**src/rtl/pipe_pkg.sv**
```systemverilog
// Shared definitions for the pipeline hazard/stall controller.
//   - FSM state encodings (RUN, LDSTALL, FLUSH, MWAIT)
//   - NOP instruction loaded into IF/ID on a flush
//   - instruction field slice positions for rs/rt
//   - packed bundle of the pipeline control outputs
package pipe_pkg;

   localparam logic [1:0] ST_RUN     = 2'd0;
   localparam logic [1:0] ST_LDSTALL = 2'd1;
   localparam logic [1:0] ST_FLUSH   = 2'd2;
   localparam logic [1:0] ST_MWAIT   = 2'd3;

   localparam logic [31:0] NOP_INSTR = 32'h0000_0000;

   localparam int RS_MSB = 25;
   localparam int RS_LSB = 21;
   localparam int RT_MSB = 20;
   localparam int RT_LSB = 16;
   localparam int REG_W  = RS_MSB - RS_LSB + 1;

   typedef logic [REG_W-1:0] reg_idx_t;

   typedef struct packed {
      logic pc_write;
      logic if_id_write;
      logic if_id_flush;
      logic id_ex_bubble;
      logic ex_mem_flush;
      logic pipe_hold;
   } pipe_ctl_t;

endpackage

```
**src/rtl/pipe_hazard_ctl_if.sv**
```systemverilog
// Handshake bundle between the pipeline datapath and the hazard controller.
//   slave  : controller side (decode/stage fields in, enables/flushes out)
//   master : datapath side (drives stage fields, consumes enables/flushes)
interface pipe_hazard_ctl_if;
   import pipe_pkg::*;

   reg_idx_t if_id_rs;
   reg_idx_t if_id_rt;
   logic     if_id_uses_rt;
   logic     id_ex_memread;
   reg_idx_t id_ex_rt;
   logic     ex_mem_branch_taken;
   logic     ex_mem_memaccess;
   logic     dmem_ready;

   logic     pc_write;
   logic     if_id_write;
   logic     if_id_flush;
   logic     id_ex_bubble;
   logic     ex_mem_flush;
   logic     pipe_hold;

   modport slave (
      input  if_id_rs, if_id_rt, if_id_uses_rt, id_ex_memread, id_ex_rt,
             ex_mem_branch_taken, ex_mem_memaccess, dmem_ready,
      output pc_write, if_id_write, if_id_flush, id_ex_bubble, ex_mem_flush,
             pipe_hold
   );

   modport master (
      output if_id_rs, if_id_rt, if_id_uses_rt, id_ex_memread, id_ex_rt,
             ex_mem_branch_taken, ex_mem_memaccess, dmem_ready,
      input  pc_write, if_id_write, if_id_flush, id_ex_bubble, ex_mem_flush,
             pipe_hold
   );

endinterface

```
**src/rtl/pipe_hazard_ctl_hazard_detect.sv**
```systemverilog
// Combinational load-use hazard detector, shared with the forwarding unit.
//   id_ex_memread, id_ex_rt : load in EX and its destination register
//   if_id_rs, if_id_rt      : decode-stage source fields
//   if_id_uses_rt           : decode instruction actually reads rt
//   hazard                  : decode must wait one cycle for the load
module hazard_detect
   import pipe_pkg::*;
(
   input  logic     id_ex_memread,
   input  reg_idx_t id_ex_rt,
   input  reg_idx_t if_id_rs,
   input  reg_idx_t if_id_rt,
   input  logic     if_id_uses_rt,
   output logic     hazard
);

   // $zero is never a real dependency
   assign hazard = id_ex_memread & (id_ex_rt != '0) &
                   ((id_ex_rt == if_id_rs) | (if_id_uses_rt & (id_ex_rt == if_id_rt)));

endmodule

```
**src/rtl/pipe_hazard_ctl.sv**
```systemverilog
// Hazard and stall controller for the 5-stage pipeline.
//   clk, rst_n   : pipeline clock, async active-low reset
//   pif (slave)  : stage fields in; PC/IF-ID enables, flushes, bubble, hold out
//   state        : current FSM state
//   stall_cnt    : load-use bubbles inserted (saturating)
//   flush_cnt    : branch flushes (saturating)
//   err_timeout  : sticky, memory wait reached MEM_TIMEOUT cycles
//
// state   | meaning
// RUN     | normal flow
// LDSTALL | bubble inserted last cycle; hazard masked this cycle
// FLUSH   | younger stages squashed last cycle (behaves as RUN)
// MWAIT   | pipeline frozen waiting for data memory
module pipe_hazard_ctl
   import pipe_pkg::*;
#(
   parameter int CNT_W       = 16,
   parameter int MEM_TIMEOUT = 15
) (
   input  logic             clk,
   input  logic             rst_n,
   pipe_hazard_ctl_if.slave pif,
   output logic [1:0]       state,
   output logic [CNT_W-1:0] stall_cnt,
   output logic [CNT_W-1:0] flush_cnt,
   output logic             err_timeout
);

   localparam logic [CNT_W-1:0] CNT_ONE     = 1;
   localparam logic [7:0]       TIMEOUT_VAL = 8'(MEM_TIMEOUT);

   logic       hazard;
   logic       mwait;
   logic       take_branch;
   logic       do_bubble;
   logic [1:0] next_state;
   logic [7:0] wait_cnt;
   logic [7:0] wait_inc;
   pipe_ctl_t  ctl;

   hazard_detect u_hazard_detect (
      .id_ex_memread (pif.id_ex_memread),
      .id_ex_rt      (pif.id_ex_rt),
      .if_id_rs      (pif.if_id_rs),
      .if_id_rt      (pif.if_id_rt),
      .if_id_uses_rt (pif.if_id_uses_rt),
      .hazard        (hazard)
   );

   // strict priority: memory hold > branch flush > load-use bubble > run
   assign mwait       = pif.ex_mem_memaccess & ~pif.dmem_ready;
   assign take_branch = ~mwait & pif.ex_mem_branch_taken;
   assign do_bubble   = ~mwait & ~pif.ex_mem_branch_taken & hazard &
                        (state != ST_LDSTALL);

   always_comb begin
      ctl        = '{pc_write: 1'b1, if_id_write: 1'b1, default: 1'b0};
      next_state = ST_RUN;
      if (mwait) begin
         ctl        = '{pipe_hold: 1'b1, default: 1'b0};
         next_state = ST_MWAIT;
      end else if (take_branch) begin
         ctl        = '{pipe_hold: 1'b0, default: 1'b1};
         next_state = ST_FLUSH;
      end else if (do_bubble) begin
         ctl        = '{id_ex_bubble: 1'b1, default: 1'b0};
         next_state = ST_LDSTALL;
      end
      // keep the whole pipeline frozen for as long as reset is held
      if (!rst_n) begin
         ctl = '{pipe_hold: 1'b1, default: 1'b0};
      end
   end

   assign pif.pc_write     = ctl.pc_write;
   assign pif.if_id_write  = ctl.if_id_write;
   assign pif.if_id_flush  = ctl.if_id_flush;
   assign pif.id_ex_bubble = ctl.id_ex_bubble;
   assign pif.ex_mem_flush = ctl.ex_mem_flush;
   assign pif.pipe_hold    = ctl.pipe_hold;

   assign wait_inc = (wait_cnt == 8'hFF) ? wait_cnt : wait_cnt + 8'd1;

   always_ff @(posedge clk or negedge rst_n) begin
      if (!rst_n) begin
         state       <= ST_RUN;
         stall_cnt   <= '0;
         flush_cnt   <= '0;
         wait_cnt    <= '0;
         err_timeout <= 1'b0;
      end else begin
         state <= next_state;
         if (mwait) begin
            wait_cnt <= wait_inc;
            if (wait_inc == TIMEOUT_VAL) begin
               err_timeout <= 1'b1;
            end
         end else begin
            wait_cnt <= '0;
         end
         if (take_branch && (flush_cnt != '1)) begin
            flush_cnt <= flush_cnt + CNT_ONE;
         end
         if (do_bubble && (stall_cnt != '1)) begin
            stall_cnt <= stall_cnt + CNT_ONE;
         end
      end
   end

endmodule

```
**src/flat_wrapper.sv**
```systemverilog
// flat-port wrapper written by rule: the top's interface ports become plain ports
module pipe_hazard_ctl_flat import pipe_pkg::*;
#(
   parameter int CNT_W       = 16,
   parameter int MEM_TIMEOUT = 15
)
  (clk, rst_n, state, stall_cnt, flush_cnt, err_timeout, pif_if_id_rs, pif_if_id_rt, pif_if_id_uses_rt, pif_id_ex_memread, pif_id_ex_rt, pif_ex_mem_branch_taken, pif_ex_mem_memaccess, pif_dmem_ready, pif_pc_write, pif_if_id_write, pif_if_id_flush, pif_id_ex_bubble, pif_ex_mem_flush, pif_pipe_hold);
  pipe_hazard_ctl_if pif_i ();
  input  logic clk;
  input  logic rst_n;
  output logic [1:0] state;
  output logic [CNT_W-1:0] stall_cnt;
  output logic [CNT_W-1:0] flush_cnt;
  output logic err_timeout;
  input wire logic [$bits(pif_i.if_id_rs)-1:0] pif_if_id_rs;
  input wire logic [$bits(pif_i.if_id_rt)-1:0] pif_if_id_rt;
  input wire logic [$bits(pif_i.if_id_uses_rt)-1:0] pif_if_id_uses_rt;
  input wire logic [$bits(pif_i.id_ex_memread)-1:0] pif_id_ex_memread;
  input wire logic [$bits(pif_i.id_ex_rt)-1:0] pif_id_ex_rt;
  input wire logic [$bits(pif_i.ex_mem_branch_taken)-1:0] pif_ex_mem_branch_taken;
  input wire logic [$bits(pif_i.ex_mem_memaccess)-1:0] pif_ex_mem_memaccess;
  input wire logic [$bits(pif_i.dmem_ready)-1:0] pif_dmem_ready;
  output wire logic [$bits(pif_i.pc_write)-1:0] pif_pc_write;
  output wire logic [$bits(pif_i.if_id_write)-1:0] pif_if_id_write;
  output wire logic [$bits(pif_i.if_id_flush)-1:0] pif_if_id_flush;
  output wire logic [$bits(pif_i.id_ex_bubble)-1:0] pif_id_ex_bubble;
  output wire logic [$bits(pif_i.ex_mem_flush)-1:0] pif_ex_mem_flush;
  output wire logic [$bits(pif_i.pipe_hold)-1:0] pif_pipe_hold;
  assign pif_i.if_id_rs = pif_if_id_rs;
  assign pif_i.if_id_rt = pif_if_id_rt;
  assign pif_i.if_id_uses_rt = pif_if_id_uses_rt;
  assign pif_i.id_ex_memread = pif_id_ex_memread;
  assign pif_i.id_ex_rt = pif_id_ex_rt;
  assign pif_i.ex_mem_branch_taken = pif_ex_mem_branch_taken;
  assign pif_i.ex_mem_memaccess = pif_ex_mem_memaccess;
  assign pif_i.dmem_ready = pif_dmem_ready;
  assign pif_pc_write = pif_i.pc_write;
  assign pif_if_id_write = pif_i.if_id_write;
  assign pif_if_id_flush = pif_i.if_id_flush;
  assign pif_id_ex_bubble = pif_i.id_ex_bubble;
  assign pif_ex_mem_flush = pif_i.ex_mem_flush;
  assign pif_pipe_hold = pif_i.pipe_hold;
  pipe_hazard_ctl #(.CNT_W(CNT_W), .MEM_TIMEOUT(MEM_TIMEOUT)) u_core (.clk(clk), .rst_n(rst_n), .pif(pif_i), .state(state), .stall_cnt(stall_cnt), .flush_cnt(flush_cnt), .err_timeout(err_timeout));
endmodule
```
**config.mk**
```make
export PLATFORM = ihp-sg13g2
export DESIGN_NAME = pipe_hazard_ctl_flat
export DESIGN_NICKNAME = d
export VERILOG_FILES = /design/src/rtl/pipe_pkg.sv /design/src/rtl/pipe_hazard_ctl_if.sv /design/src/rtl/pipe_hazard_ctl_hazard_detect.sv /design/src/rtl/pipe_hazard_ctl.sv /design/src/flat_wrapper.sv
export SDC_FILE = /design/constraint.sdc
export NUM_CORES = 1
export LEC_CHECK = 0
export BUFFER_PORTS_ARGS = -buffer_cell sg13g2_buf_2
export CORE_MARGIN = 20
export CORE_UTILIZATION = 54
export CTS_CLUSTER_SIZE = 6
export DETAILED_ROUTE_END_ITERATION = 7
export PLACE_DENSITY = 0.82
export SLEW_MARGIN = 40
export SYNTH_ARGS = -nofsm -noshare
export SYNTH_HDL_FRONTEND = slang
export SYNTH_HIERARCHICAL = 1
export SYNTH_SLANG_ARGS = --single-unit
```
**constraint.sdc**
```tcl
create_clock -name clk -period 1.9 [get_ports clk]
set_clock_uncertainty 0.2 [all_clocks]
set_input_delay 0.19 -clock clk [delete_from_list [all_inputs] [get_ports clk]]
set_output_delay 0.19 -clock clk [all_outputs]
set_load 0.01 [all_outputs]
```
**Word level (Yosys, flattened, before mapping)**

Cells that the tools add are included.

- Add/subtract/negate cells: 3
- $mul: 0
- Divide/modulo/power cells: 0
- $lt $le $gt $ge: 0
- Equality and inequality tests: 7
- Shifts and indexed selects: 0
- Multiplexer cells: 9
- Bitwise logic cells: 12
- Reduce and logical (&&, ||, !) cells: 4

Operator list:

| cell | number |
|---|---|
| adder 16 x 1 -> 16 bit (second input constant) | 2 |
| != test 16 bit (second input constant) | 2 |
| 2-to-1 mux 6 bit | 4 |
| 2-to-1 mux 8 bit | 2 |
| == test 5 bit | 2 |
| adder 8 x 1 -> 8 bit (second input constant) | 1 |
| AND 1 bit | 8 |
| == test 8 x 4 -> 1 bit (second input constant) | 1 |
| == test 8 bit (second input constant) | 1 |
| nonzero test 5 bit | 1 |
| 2-to-1 mux 2 bit | 2 |
| NOT 1 bit | 3 |
| logical AND 1 bit | 2 |
| != test 2 x 1 -> 1 bit (second input constant) | 1 |
| AND reduction 2 bit | 1 |
| 2-to-1 mux 1 bit | 1 |
| OR 1 bit | 1 |

- Flip-flop bits (word level): 43
- Latch bits: 0
- RAM bits: 0
- Memory bits (read-only): 0
- Input port bits: 22
- Output and inout port bits: 41
- Word-level logic and storage cells: 40
- Memories: 0

**Depth between registers and ports, before layout**

Gate-level depths: netlist (run 1).

- Word-level depth: 10
- Gate-level depth with buffers: 8
- Gate-level depth less buffers: 8

**By module**

Netlist (run 1), hierarchy kept.

Modules (own cells, without submodules):

| module | times used | cells an instance | area an instance (um^2) | seq. area each (um^2) |
|---|---|---|---|---|
| pipe_hazard_ctl | 1 | 215 | 3864.6 | 2106.5 |
| hazard_detect | 1 | 17 | 228.6 | 0.0 |

**Least setup slack after synthesis (run 1)**

No wires, ideal clock.

- Kind: input port to flip-flop
- Start: input pif_id_ex_rt[1]
- End: register u_core.stall_cnt[12]
- Setup time: 119 ps
- Arrival: 1265 ps
- Data required time: 1581 ps
- Slack: 316 ps
- Stages: 8
- Buffers on the path: 0
- Path through: xor2_1 nor4_2 nand3_1 a21oi_1 inv_1 nor4_2 nand4_1 mux2_1

- Cells in the longest elaborated chain, start to end: 7
- Elaborated cells on any way between the ends: 10
- Classes of those cells: eq/ne: 2; bitwise: 6; reduce/logical: 2

RTL lines:

| element | line | text |
|---|---|---|
| start, declared | flat_wrapper.sv:19 | `input wire logic [$bits(pif_i.id_ex_rt)-1:0] pif_id_ex_rt;` |
| == test 5 bit | pipe_hazard_ctl_hazard_detect.sv:19 | `((id_ex_rt == if_id_rs) \| (if_id_uses_rt & (id_ex_rt == if_id_rt)));` |
| AND 1 bit | pipe_hazard_ctl_hazard_detect.sv:19 |  |
| OR 1 bit | pipe_hazard_ctl_hazard_detect.sv:19 |  |
| AND 1 bit (*) | pipe_hazard_ctl_hazard_detect.sv:18 | `assign hazard = id_ex_memread & (id_ex_rt != '0) &` |
| named net u_core.hazard | pipe_hazard_ctl.sv:32 | `logic hazard;` |
| AND 1 bit (*) (2 in series) | pipe_hazard_ctl.sv:53 | `assign do_bubble = ~mwait & ~pif.ex_mem_branch_taken & hazard &` |
| logical AND 1 bit (*) | pipe_hazard_ctl.sv:104 | `if (do_bubble && (stall_cnt != '1)) begin` |
| end signal, assigned | pipe_hazard_ctl.sv:105 | `stall_cnt <= stall_cnt + CNT_ONE;` |
| end, declared | pipe_hazard_ctl.sv:24 | `output logic [CNT_W-1:0] stall_cnt,` |

Mark *: on every way through the listed nets, which the timed path passes. The rest lies on a longest branch.
A chain may end at the register's enable or synchronous reset.

**Worst setup path after layout (run 1)**

- Start: input pif_id_ex_rt[1]
- End: output pif_if_id_write

- Cells in the longest elaborated chain, start to end: 10
- Elaborated cells on any way between the ends: 13
- Classes of those cells: eq/ne: 2; mux: 4; bitwise: 6; reduce/logical: 1

RTL lines:

| element | line | text |
|---|---|---|
| == test 5 bit | pipe_hazard_ctl_hazard_detect.sv:19 |  |
| AND 1 bit | pipe_hazard_ctl_hazard_detect.sv:19 |  |
| OR 1 bit | pipe_hazard_ctl_hazard_detect.sv:19 |  |
| AND 1 bit (*) | pipe_hazard_ctl_hazard_detect.sv:18 |  |
| named net u_core.hazard | pipe_hazard_ctl.sv:32 |  |
| AND 1 bit (*) (2 in series) | pipe_hazard_ctl.sv:53 |  |
| 2-to-1 mux 6 bit (*) | pipe_hazard_ctl.sv:65 | `end else if (do_bubble) begin` |
| 2-to-1 mux 6 bit (*) | pipe_hazard_ctl.sv:62 | `end else if (take_branch) begin` |
| 2-to-1 mux 6 bit (*) | pipe_hazard_ctl.sv:59 | `if (mwait) begin` |
| 2-to-1 mux 6 bit (*) | pipe_hazard_ctl.sv:70 | `if (!rst_n) begin` |
| end, declared | flat_wrapper.sv:24 | `output wire logic [$bits(pif_i.if_id_write)-1:0] pif_if_id_write;` |

Marked as above.

==> out/summary.txt, run 1 <==
Wl on Metal2 -> 4020 um
Share of the yosys chip area belonging to registers -> 51.5%
DR vias/cell -> 5.98
Cts bufs inserted -> 9
Synth-to-Final Area Change -> 19.8%
GPL Wtd Cong -> 0.599
Area share of the largest cell type after synthesis -> 51.5%
I/O Buffers -> 62
Vias -> 1909
Crit path time final -> 1.70 ns
I/O pins -> 63
Reg clk slew, reported paths -> 0.04 ns
Iteration-0 DRC Markers -> 117
Final HPWL DP -> 5990 um
Antenna-violating nets left -> 0
Status -> finished clean
Initial DRT Pass Iterations -> 4
Setup crit start kind -> input port
Cell Chain, Critical Path -> buf_2 > xor2_1 > nor4_2 > nand3_1 > a21oi_1 > inv_1 > nor4_2 > nor2_1 > buf_2
RSZ-0062 raised after global routing -> no
Critical path class -> input port to primary output
Dominant cell type by area after synthesis -> dfrbpq_1
Metal3 WL -> 3400 um
Worst Hold Class -> input port to register
Overall routing resource usage -> 6.49%
F_max -> 589 MHz
Total Wirelength -> 7480 um
Diodes inserted -> 0
Synth area leaders -> dfrbpq_1 (51%), a21oi_1 (5.3%), mux2_1 (5.3%)
Vias in the first global route -> 1903
CP Max Fanout -> 5
Critical path arrival -> 1.31 ns
Max-fanout violation count -> 0
Period utilization -> 89.4%
Root Buffer -> buf_4
Fillers -> 357
Syn avg cell area -> 17.6 um2
Clock tree sinks -> 43
Final hold violations -> 0
Max layer used -> Metal4
Chip width -> 127 um
WL Metal4 -> 62 um
CTS tree -> built
Max-cap violations -> 0
Peak supply drop -> 3.04 mV
Pin count of the biggest net entering global routing -> 9
Post-route core utilization -> 67.9%
Worst Setup End Kind -> primary output
Worst-skew pair later-pin latency -> 0.23 ns
Post-Syn Nets -> 254
Max incr delay on CP -> 0.24 ns
Mapped Cells -> 232
Slew HR -> 87.3%
Final-report setup violation count -> 0
PwrDens -> 404 nW/um2
Worst Tran Pin Value -> 0.318 ns
Initial core utilization -> 56.7%
Die Y -> 127 um
Area of the mapped netlist -> 4090 um2
Core area -> 7220 um2
Fin Setup TNS -> 0 ns
Max clock buf depth -> 2
Total gr overflow -> 0
Netlist cell types -> 28
First-pass GRT wire length -> 11700 um
Design area -> 4900 um2
Rows -> 22
Initial antenna violation count -> 0
Final Net Count -> 338
H-Tree Level Count -> 3
Required @ worst endpoint -> 1.51 ns
Share of cells above drive strength 1 -> 25.7%
Dpl cell area -> 4710 um2
Max-slew violations -> 0
# DRC -> 0
DR WL/cell -> 23.4 um
Synth Register Bits -> 43
Slowest-stage cell, CP -> nor4_2
Leak -> 169 nW
DIE AREA -> 16100 um2
Yosys Warn Count -> 5
# Taps -> 0
final timing paths:
| path | slack (ns) | to | from | depth (start not counted) |
|---|---|---|---|---|
| worst max-delay path | 0.20 | pif_if_id_write | pif_id_ex_rt[1] | 9 |
| worst min-delay path | 0.03 | u_core/wait_cnt[7] | pif_ex_mem_memaccess | 3 |
| worst max register to register | 0.50 | u_core/stall_cnt[2] | u_core/stall_cnt[9] | 4 |
| worst min register to register | 0.09 | u_core/err_timeout | u_core/err_timeout | 2 |
| max in group asynchronous | 0.66 | u_core/flush_cnt[2] | rst_n | 4 |
| min in group asynchronous | 0.34 | u_core/stall_cnt[14] | rst_n | 2 |
cell type report:
| class | instances | area, um2 | share of cell area, % |
|---|---|---|---|
| repair buffers | 77 | 682 | 13.9 |
| clock inverters | 5 | 27.2 | 0.555 |
| flip-flops and latches | 43 | 2110 | 43.0 |
| inverters | 8 | 43.5 | 0.888 |
| clock buffers | 9 | 131 | 2.66 |
| multi-input cells | 177 | 1910 | 39.0 |
synth_stat cells:
| library cell | instances |
|---|---|
| nor3_1 | 7 |
| or3_1 | 1 |
| nor2_1 | 18 |
| xor2_1 | 9 |
| o21ai_1 | 4 |
| or4_2 | 1 |
| nor4_2 | 5 |
| or2_1 | 6 |
| nor4_1 | 6 |
| nand2_1 | 21 |
| buf_1 | 4 |
| a21o_1 | 4 |
| nor2b_1 | 2 |
| nand3_1 | 14 |
| nand4_1 | 10 |
| nand2b_1 | 9 |
| dfrbpq_1 | 43 |
| a22oi_1 | 1 |
| a21oi_1 | 24 |
| mux2_1 | 12 |
| nor2b_2 | 1 |
| and3_1 | 2 |
| and2_1 | 4 |
| or3_2 | 1 |
| and4_1 | 2 |
| inv_1 | 8 |
| nor3_2 | 2 |
| xnor2_1 | 11 |
registers in the layout, indices dropped and copies added, names as in the netlist:
register / flops
u_core/err_timeout: 1
u_core/state: 2
u_core/stall_cnt: 16
u_core/flush_cnt: 16
u_core/wait_cnt: 8
what timing repair did:
action / in CTS / in global routing
setup buffers: 0 / 3
resized for setup: 0 / 0
endpoints found under the setup margin: 0 / 2
hold endpoints to repair: 2 / 0
hold buffers: 1 / 0
metrics by stage:
| stage | hold slack, ns | instances | total power, mW | worst slack (ns) |
|---|---|---|---|---|
| CTS | 0.0246 | 316 | 1.99 | 0.116 |
| global placement | 0.0718 | 301 | 1.61 | 0.118 |
| detailed placement | 0.0788 | 301 | 1.62 | 0.0810 |
| finish | 0.0256 | 319 | 1.98 | 0.201 |
| global route | 0.0310 | 319 | 2.06 | 0.0855 |
| floorplan | 0.0816 | 232 | 1.49 | 0.316 |
kinds of logic after synthesis:
group,Yosys count,share of synthesized area (%)
AND/OR/NAND/NOR,112,26.6
flip-flops,43,51.5
AO/OA/AOI/OAI,33,7.71
XOR/XNOR,20,7.09
multiplexers,12,5.32
buffers and inverters,12,1.77
power by group:
group          total (mW)  internal (mW)  switching, mW
registers            1.37           1.32         0.0581
logic               0.229          0.108          0.121
clock network       0.377          0.182          0.195
total                1.98           1.61          0.374
worst max-delay path: cells and delay by family:
kind	cells	cell delay, ns
and+or+nand+nor	4	0.60
AOI/OAI and AO/OA	1	0.14
buffers and inverters	3	0.26
xor gates and xnor gates	1	0.11
layout by cell type, fill, tap and decap left out, types with 9 or more instances in the layout:
cell      netlist  routed
buf_1           4      13
buf_2           0      63
mux2_1         12      12
nand2b_1        9       9
buf_4           0       9
inv_1           8      13
xor2_1          9       9
nor2_1         18      18
nand4_1        10      10
nand3_1        14      14
dfrbpq_1       43      43
a21oi_1        24      24
nand2_1        21      21
xnor2_1        11      11
metal layers:
layer,up-vias,track usage (%)
Metal5,-,0
Metal4,0,0
Metal3,17,10.3
Metal2,863,16.4
Metal1,1029,-
(Power assumes the default switching activity.)
==> inputs of run 2 (changes only) <==
--- a/config.mk
+++ b/config.mk
@@ -7,10 +7,11 @@
 export LEC_CHECK = 0
 export BUFFER_PORTS_ARGS = -buffer_cell sg13g2_buf_2
 export CORE_MARGIN = 20
-export CORE_UTILIZATION = 54
+export CORE_UTILIZATION = 55
+export CTS_BUF_LIST = sg13g2_buf_2
 export CTS_CLUSTER_SIZE = 6
 export DETAILED_ROUTE_END_ITERATION = 7
-export PLACE_DENSITY = 0.82
+export PLACE_DENSITY = 0.83
 export SLEW_MARGIN = 40
 export SYNTH_ARGS = -nofsm -noshare
 export SYNTH_HDL_FRONTEND = slang
==> constraint.sdc (replaced) <==
create_clock -name clk -period 1.8 [get_ports clk]
set_clock_uncertainty 0.2 [all_clocks]
set_input_delay 0.18 -clock clk [delete_from_list [all_inputs] [get_ports clk]]
set_output_delay 0.18 -clock clk [all_outputs]
set_load 0.01 [all_outputs]
==> out/summary.txt, run 2 (synthesis gave the netlist of run 1 again) <==
Status -> finished clean
DR vias/cell -> 5.98 (unchanged)
Final Net Count -> 338 (unchanged)
Max-fanout violation count -> 0 (unchanged)
GPL Wtd Cong -> 0.624 (+4.2%)
Antenna-violating nets left -> 0 (unchanged)
I/O pins -> 63 (unchanged)
Period utilization -> 94.4%
Total Wirelength -> 7790 um (+4.2%)
Non-Filler Instances -> 319 (unchanged)
Leading cell type in the layout, fill and taps excluded -> buf_2
Fin Setup TNS -> 0 ns (unchanged)
Switching part of the total -> 19.5% (+0.59 points)
Worst-skew pair later-pin latency -> 0.25 ns (+0.02 ns)
First-pass GRT wire length -> 12400 um (+6.8%)
Diodes inserted -> 0 (unchanged)
Max-cap violations -> 0 (unchanged)
Initial core utilization -> 57.3% (+0.63 points)
Final HPWL DP -> 6300 um (+5.2%)
F_max -> 588 MHz
Clock network power share -> 15.3% (-3.7 points)
DIE AREA -> 15900 um2 (-1.2%)
Initial antenna violation count -> 0 (unchanged)
Synth-to-Final Area Change -> 19.2%
Most frequent cells in the layout -> buf_2 (72), dfrbpq_1 (43), a21oi_1 (24)
Slew HR -> 86.9% (-0.39 points)
FF-to-FF setup slack -> 0.41 ns (-0.09 ns)
Final-report setup violation count -> 0 (unchanged)
Die Y -> 126 um (-0.63%)
Peak supply drop -> 2.46 mV (-19%)
Largest regs -> u_core/flush_cnt (16), u_core/stall_cnt (16), u_core/wait_cnt (8)
H-Tree Level Count -> 3 (unchanged)
Seq pwr share -> 72.4% (+3.0 points)
Vias in the first global route -> 1994 (+4.8%)
Critical path arrival -> 1.32 ns (about the same)
Sw Pwr -> 0.389 mW (+3.8%)
Max layer used -> Metal4
Initial DRT Pass Iterations -> 4 (unchanged)
Setup crit start kind -> input port
Pin count of the biggest net entering global routing -> 9 (unchanged)
Overall routing resource usage -> 7.01% (+0.52 points)
Leak -> 165 nW (-2.5%)
Critical path class -> input port to primary output
Worst Hold Class -> input port to register
Worst setup path endpoint -> pif_if_id_write
Crit path time final -> 1.70 ns
Core area -> 7150 um2 (-1.1%)
WL Metal4 -> 142 um (+130%)
# DRC -> 0 (unchanged)
CTS tree -> built
Root Buffer -> buf_2
I/O Buffers -> 62 (unchanged)
Clock tree sinks -> 43 (unchanged)
Post-CTS setup buffers -> 0 (unchanged)
DR WL/cell -> 24.4 um (+4.2%)
Iteration-0 DRC Markers -> 69 (-41%)
Worst Tran Pin Value -> 0.328 ns (+0.00989 ns)
PwrDens -> 408 nW/um2 (+1.2%)
Share of cells above drive strength 1 -> 26.0% (+0.31 points)
Internal -> 1.60 mW (about the same)
Reg clk slew, reported paths -> 0.07 ns (+0.03 ns)
Combinational group share of total power -> 12.3% (+0.7 points)
Max clock buf depth -> 2 (unchanged)
FF-to-FF path depth -> 4 (unchanged)
Dpl cells -> 302 (+0.33%)
Chip width -> 126 um (-0.63%)
Critical R2R Launch -> u_core/stall_cnt[9]
Rows -> 22 (unchanged)
Final hold violations -> 0 (unchanged)
Vias -> 1909 (unchanged)
Wl on Metal2 -> 4250 um (+5.7%)
Cts bufs inserted -> 9 (unchanged)
# Taps -> 0 (unchanged)
CP Max Fanout -> 5 (unchanged)
Worst Setup SP -> pif_id_ex_rt[3]
Reg-to-reg endpoint -> u_core/stall_cnt[1]
Max-slew violations -> 0 (unchanged)
Metal3 WL -> 3400 um (about the same)
RSZ-0062 raised after global routing -> no
Total gr overflow -> 0 (unchanged)
Worst Setup End Kind -> primary output
Required @ worst endpoint -> 1.42 ns (-0.09 ns)
[run 2: cell count changes in the layout (fill, tap and decap cells not counted)]
| cell | delta |
|---|---|
| buf_2 | +9 |
| buf_4 | -8 |
| buf_1 | -3 |
| dlygate4sd3_1 | +2 |
[run 2: area by class of cell]
class,instances,area [um2]
Clock buffer,9,81.6
Clock inverter,5,27.2
Fill cell,361,2260
Inverter,8,43.5
Multi-Input combinational cell,177,1910
Sequential cell,43,2110
Timing Repair Buffer,77,708
[run 2: critical path, cell delays in order]
cell and delay, ns:
buf_2 0.08, xor2_1 0.11, nor4_2 0.14, nand3_1 0.10, a21oi_1 0.13, inv_1 0.09
nor4_2 0.25, nor2_1 0.13, buf_2 0.12
[run 2: routing by layer]
metal	vias to the layer above	global-route usage, %
Metal4	0	0
Metal3	27	11.1
Metal1	1022	-
Metal2	860	17.8
Metal5	-	0
[run 2: repair_timing]
item                                   4_1_cts  5_1_grt
resized for setup                            0        0
hold buffers                                 3        0
endpoints found under the hold margin        6        0
[run 2: metrics by stage]
stage               cell area, um2  utilization, %  hold WS, ns  total power, mW  setup WS (ns)
global placement              4720            66.1       0.0706             1.70         0.0976
global route                  4880            68.3      0.00950             2.07         0.0162
floorplan                     4090               -       0.0770             1.57          0.226
CTS                           4880            68.3      0.00893             2.01         0.0972
detailed placement            4720            66.1       0.0737             1.71         0.0492
finish                        4880            68.3       0.0144             1.99         0.0999
[run 2: how the worst min path moves through the flow]
stage                                        from                  to  cells after the start
after CTS                 pif_ex_mem_branch_taken     u_core/state[1]                      3
after floorplan                             rst_n  u_core/err_timeout                      0
after detailed placement       u_core/err_timeout  u_core/err_timeout                      2
final                     pif_ex_mem_branch_taken     u_core/state[1]                      3
after global routing      pif_ex_mem_branch_taken     u_core/state[1]                      3
after global placement         u_core/err_timeout  u_core/err_timeout                      2
[run 2: power by group through the flow]
stage | Combinational, mW | Clock, mW | Sequential (mW)
after floorplan | 0.100 | 0 | 1.47
after global placement | 0.239 | 0 | 1.47
after global routing | 0.271 | 0.350 | 1.45
after detailed placement | 0.246 | 0 | 1.47
after CTS | 0.251 | 0.316 | 1.44
final | 0.246 | 0.305 | 1.44
==> inputs of run 3 (changes only) <==
--- a/config.mk
+++ b/config.mk
@@ -12,6 +12,7 @@
 export CTS_CLUSTER_SIZE = 6
 export DETAILED_ROUTE_END_ITERATION = 7
 export PLACE_DENSITY = 0.83
+export REMOVE_ABC_BUFFERS = 1
 export SLEW_MARGIN = 40
 export SYNTH_ARGS = -nofsm -noshare
 export SYNTH_HDL_FRONTEND = slang
==> out/summary.txt, run 3 (synthesis gave the netlist of run 1 again) <==
Total Wirelength -> 7610 um (-2.3%)
Period utilization -> 91.5% (-2.9 points)
I/O Buffers -> 62 (unchanged)
DIE AREA -> 15900 um2 (unchanged)
Design Power -> 2.00 mW (+0.13%)
Critical path arrival -> 1.27 ns (-0.05 ns)
Initial DRT Pass Iterations -> 4 (unchanged)
Final HPWL DP -> 6110 um (-2.9%)
Leading cell type in the layout, fill and taps excluded -> buf_2
Core area -> 7150 um2 (unchanged)
Cell Chain, Critical Path -> buf_2 > xor2_1 > nor4_2 > nand3_1 > a21oi_1 > inv_1 > nor4_2 > nor2_1 > buf_2
Iteration-0 DRC Markers -> 121 (+75%)
Critical path class -> input port to primary output
Cts bufs inserted -> 9 (unchanged)
Reg clk slew, reported paths -> 0.07 ns (about the same)
Metal3 WL -> 3380 um (-0.65%)
Clock tree sinks -> 43 (unchanged)
Max incr delay on CP -> 0.19 ns (-0.06 ns)
# DRC -> 0 (unchanged)
Leak -> 165 nW (+0.46%)
Die Y -> 126 um (unchanged)
Slowest-stage cell, CP -> nor4_2
Final hold violations -> 0 (unchanged)
GPL Wtd Cong -> 0.585 (-6.3%)
Peak supply drop -> 4.02 mV (+64%)
WL Metal4 -> 187 um (+32%)
Share of cells above drive strength 1 -> 25.9% (-0.16 points)
Worst Hold Class -> register to register
Crit path time final -> 1.65 ns (-0.0529 ns)
First-pass GRT wire length -> 11900 um (-4.5%)
DR vias/cell -> 6.00 (+0.26%)
Initial core utilization -> 57.3% (unchanged)
PwrDens -> 407 nW/um2 (-0.24%)
Worst-skew pair later-pin latency -> 0.26 ns (about the same)
Slew HR -> 86.4% (-0.54 points)
Setup crit start kind -> input port
Worst path depth -> 9 (unchanged)
CP Max Fanout -> 3 (-2)
FF-to-FF path depth -> 4 (unchanged)
Root Buffer -> buf_2
DR WL/cell -> 23.7 um (-2.9%)
Total gr overflow -> 0 (unchanged)
Largest regs -> u_core/flush_cnt (16), u_core/stall_cnt (16), u_core/wait_cnt (8)
Initial antenna violation count -> 0 (unchanged)
Pin count of the biggest net entering global routing -> 9 (unchanged)
Max-cap violations -> 0 (unchanged)
Max clock buf depth -> 2 (unchanged)
I/O pins -> 63 (unchanged)
Antenna-violating nets left -> 0 (unchanged)
Synth-to-Final Area Change -> 19.7%
Rows -> 22 (unchanged)
Most frequent cells in the layout -> buf_2 (73), dfrbpq_1 (43), a21oi_1 (24)
Final-report setup violation count -> 0 (unchanged)
CP delay by family, top -> simple AND/OR/NAND/NOR gates
Status -> finished clean
Vias -> 1926 (+0.89%)
CTS tree -> built
Overall routing resource usage -> 6.72% (-0.29 points)
Required @ worst endpoint -> 1.42 ns (about the same)
H-Tree Level Count -> 3 (unchanged)
Wl on Metal2 -> 4040 um (-4.9%)
F_max -> 607 MHz (+3.2%)
Worst Tran Pin Value -> 0.341 ns (+0.0135 ns)
Chip width -> 126 um (unchanged)
Worst Setup SP -> pif_id_ex_rt[1]
Worst Hold Launch -> u_core/err_timeout
Buf/Inv on CP -> 3 (unchanged)
Fin Setup TNS -> 0 ns (unchanged)
# Taps -> 0 (unchanged)
Final Net Count -> 340 (+0.59%)
RSZ-0062 raised after global routing -> no
Post-route core utilization -> 68.6% (+0.25 points)
Worst hold stages -> 2 (-1)
Worst Setup End Kind -> primary output
Vias in the first global route -> 1910 (-4.2%)
Max-slew violations -> 0 (unchanged)
Diodes inserted -> 0 (unchanged)
Max-fanout violation count -> 0 (unchanged)
Critical R2R Launch -> u_core/stall_cnt[9]
## run 3: worst paths after layout
path                                         to  slack [ns]
max                             pif_if_id_write        0.15
min                          u_core/err_timeout        0.10
max reg2reg                 u_core/stall_cnt[1]        0.39
min reg2reg                  u_core/err_timeout        0.10
max in group asynchronous  u_core/stall_cnt[14]        0.66
min in group asynchronous  u_core/stall_cnt[11]        0.32
## run 3: worst register-to-register path: stages (launching register included)
cell      delay (ns)
dfrbpq_1        0.23
nand4_1         0.23
nor4_1          0.35
nand2_1         0.18
a21oi_1         0.11
## run 3: layer usage
| metal | track usage, % | up-vias | part of all wire [%] |
|---|---|---|---|
| Metal1 | - | 1028 | - |
| Metal2 | 17.2 | 855 | 53 |
| Metal3 | 10.5 | 43 | 44 |
| Metal4 | 0 | 0 | 2.5 |
| Metal5 | 0 | - | 0 |
## run 3: stage by stage
stage,worst slack [ns],area (um2),instances,hold WS [ns]
after detailed placement,0.00371,4720,302,0.0831
after floorplan,0.127,4060,228,0.0770
final,0.153,4900,321,0.100
after CTS,0.0456,4890,320,0.103
after global routing,0.117,4900,321,0.124
after global placement,0.0985,4720,302,0.0738
## run 3: layout make-up
type	count	area, um2
clock buffers	9	81.6
fillers	352	2250
clock inverters	5	27.2
flip-flops and latches	43	2110
multi-input cells	177	1910
inverters	8	43.5
repair buffers	79	726
## run 3: report_power, final
group / internal (mW) / total (mW) / switching [mW]
clock: 0.107 / 0.309 / 0.202
sequential: 1.38 / 1.44 / 0.0608
combinational: 0.117 / 0.245 / 0.128
total: 1.61 / 2.00 / 0.390
## run 3: repair_timing
| action | 4_1_cts | 5_1_grt |
|---|---|---|
| hold endpoints to repair | 6 | 0 |
| gates resized for setup | 0 | 0 |
| setup buffers | 0 | 1 |
| hold buffers | 4 | 0 |
| endpoints found under the setup margin | 0 | 2 |
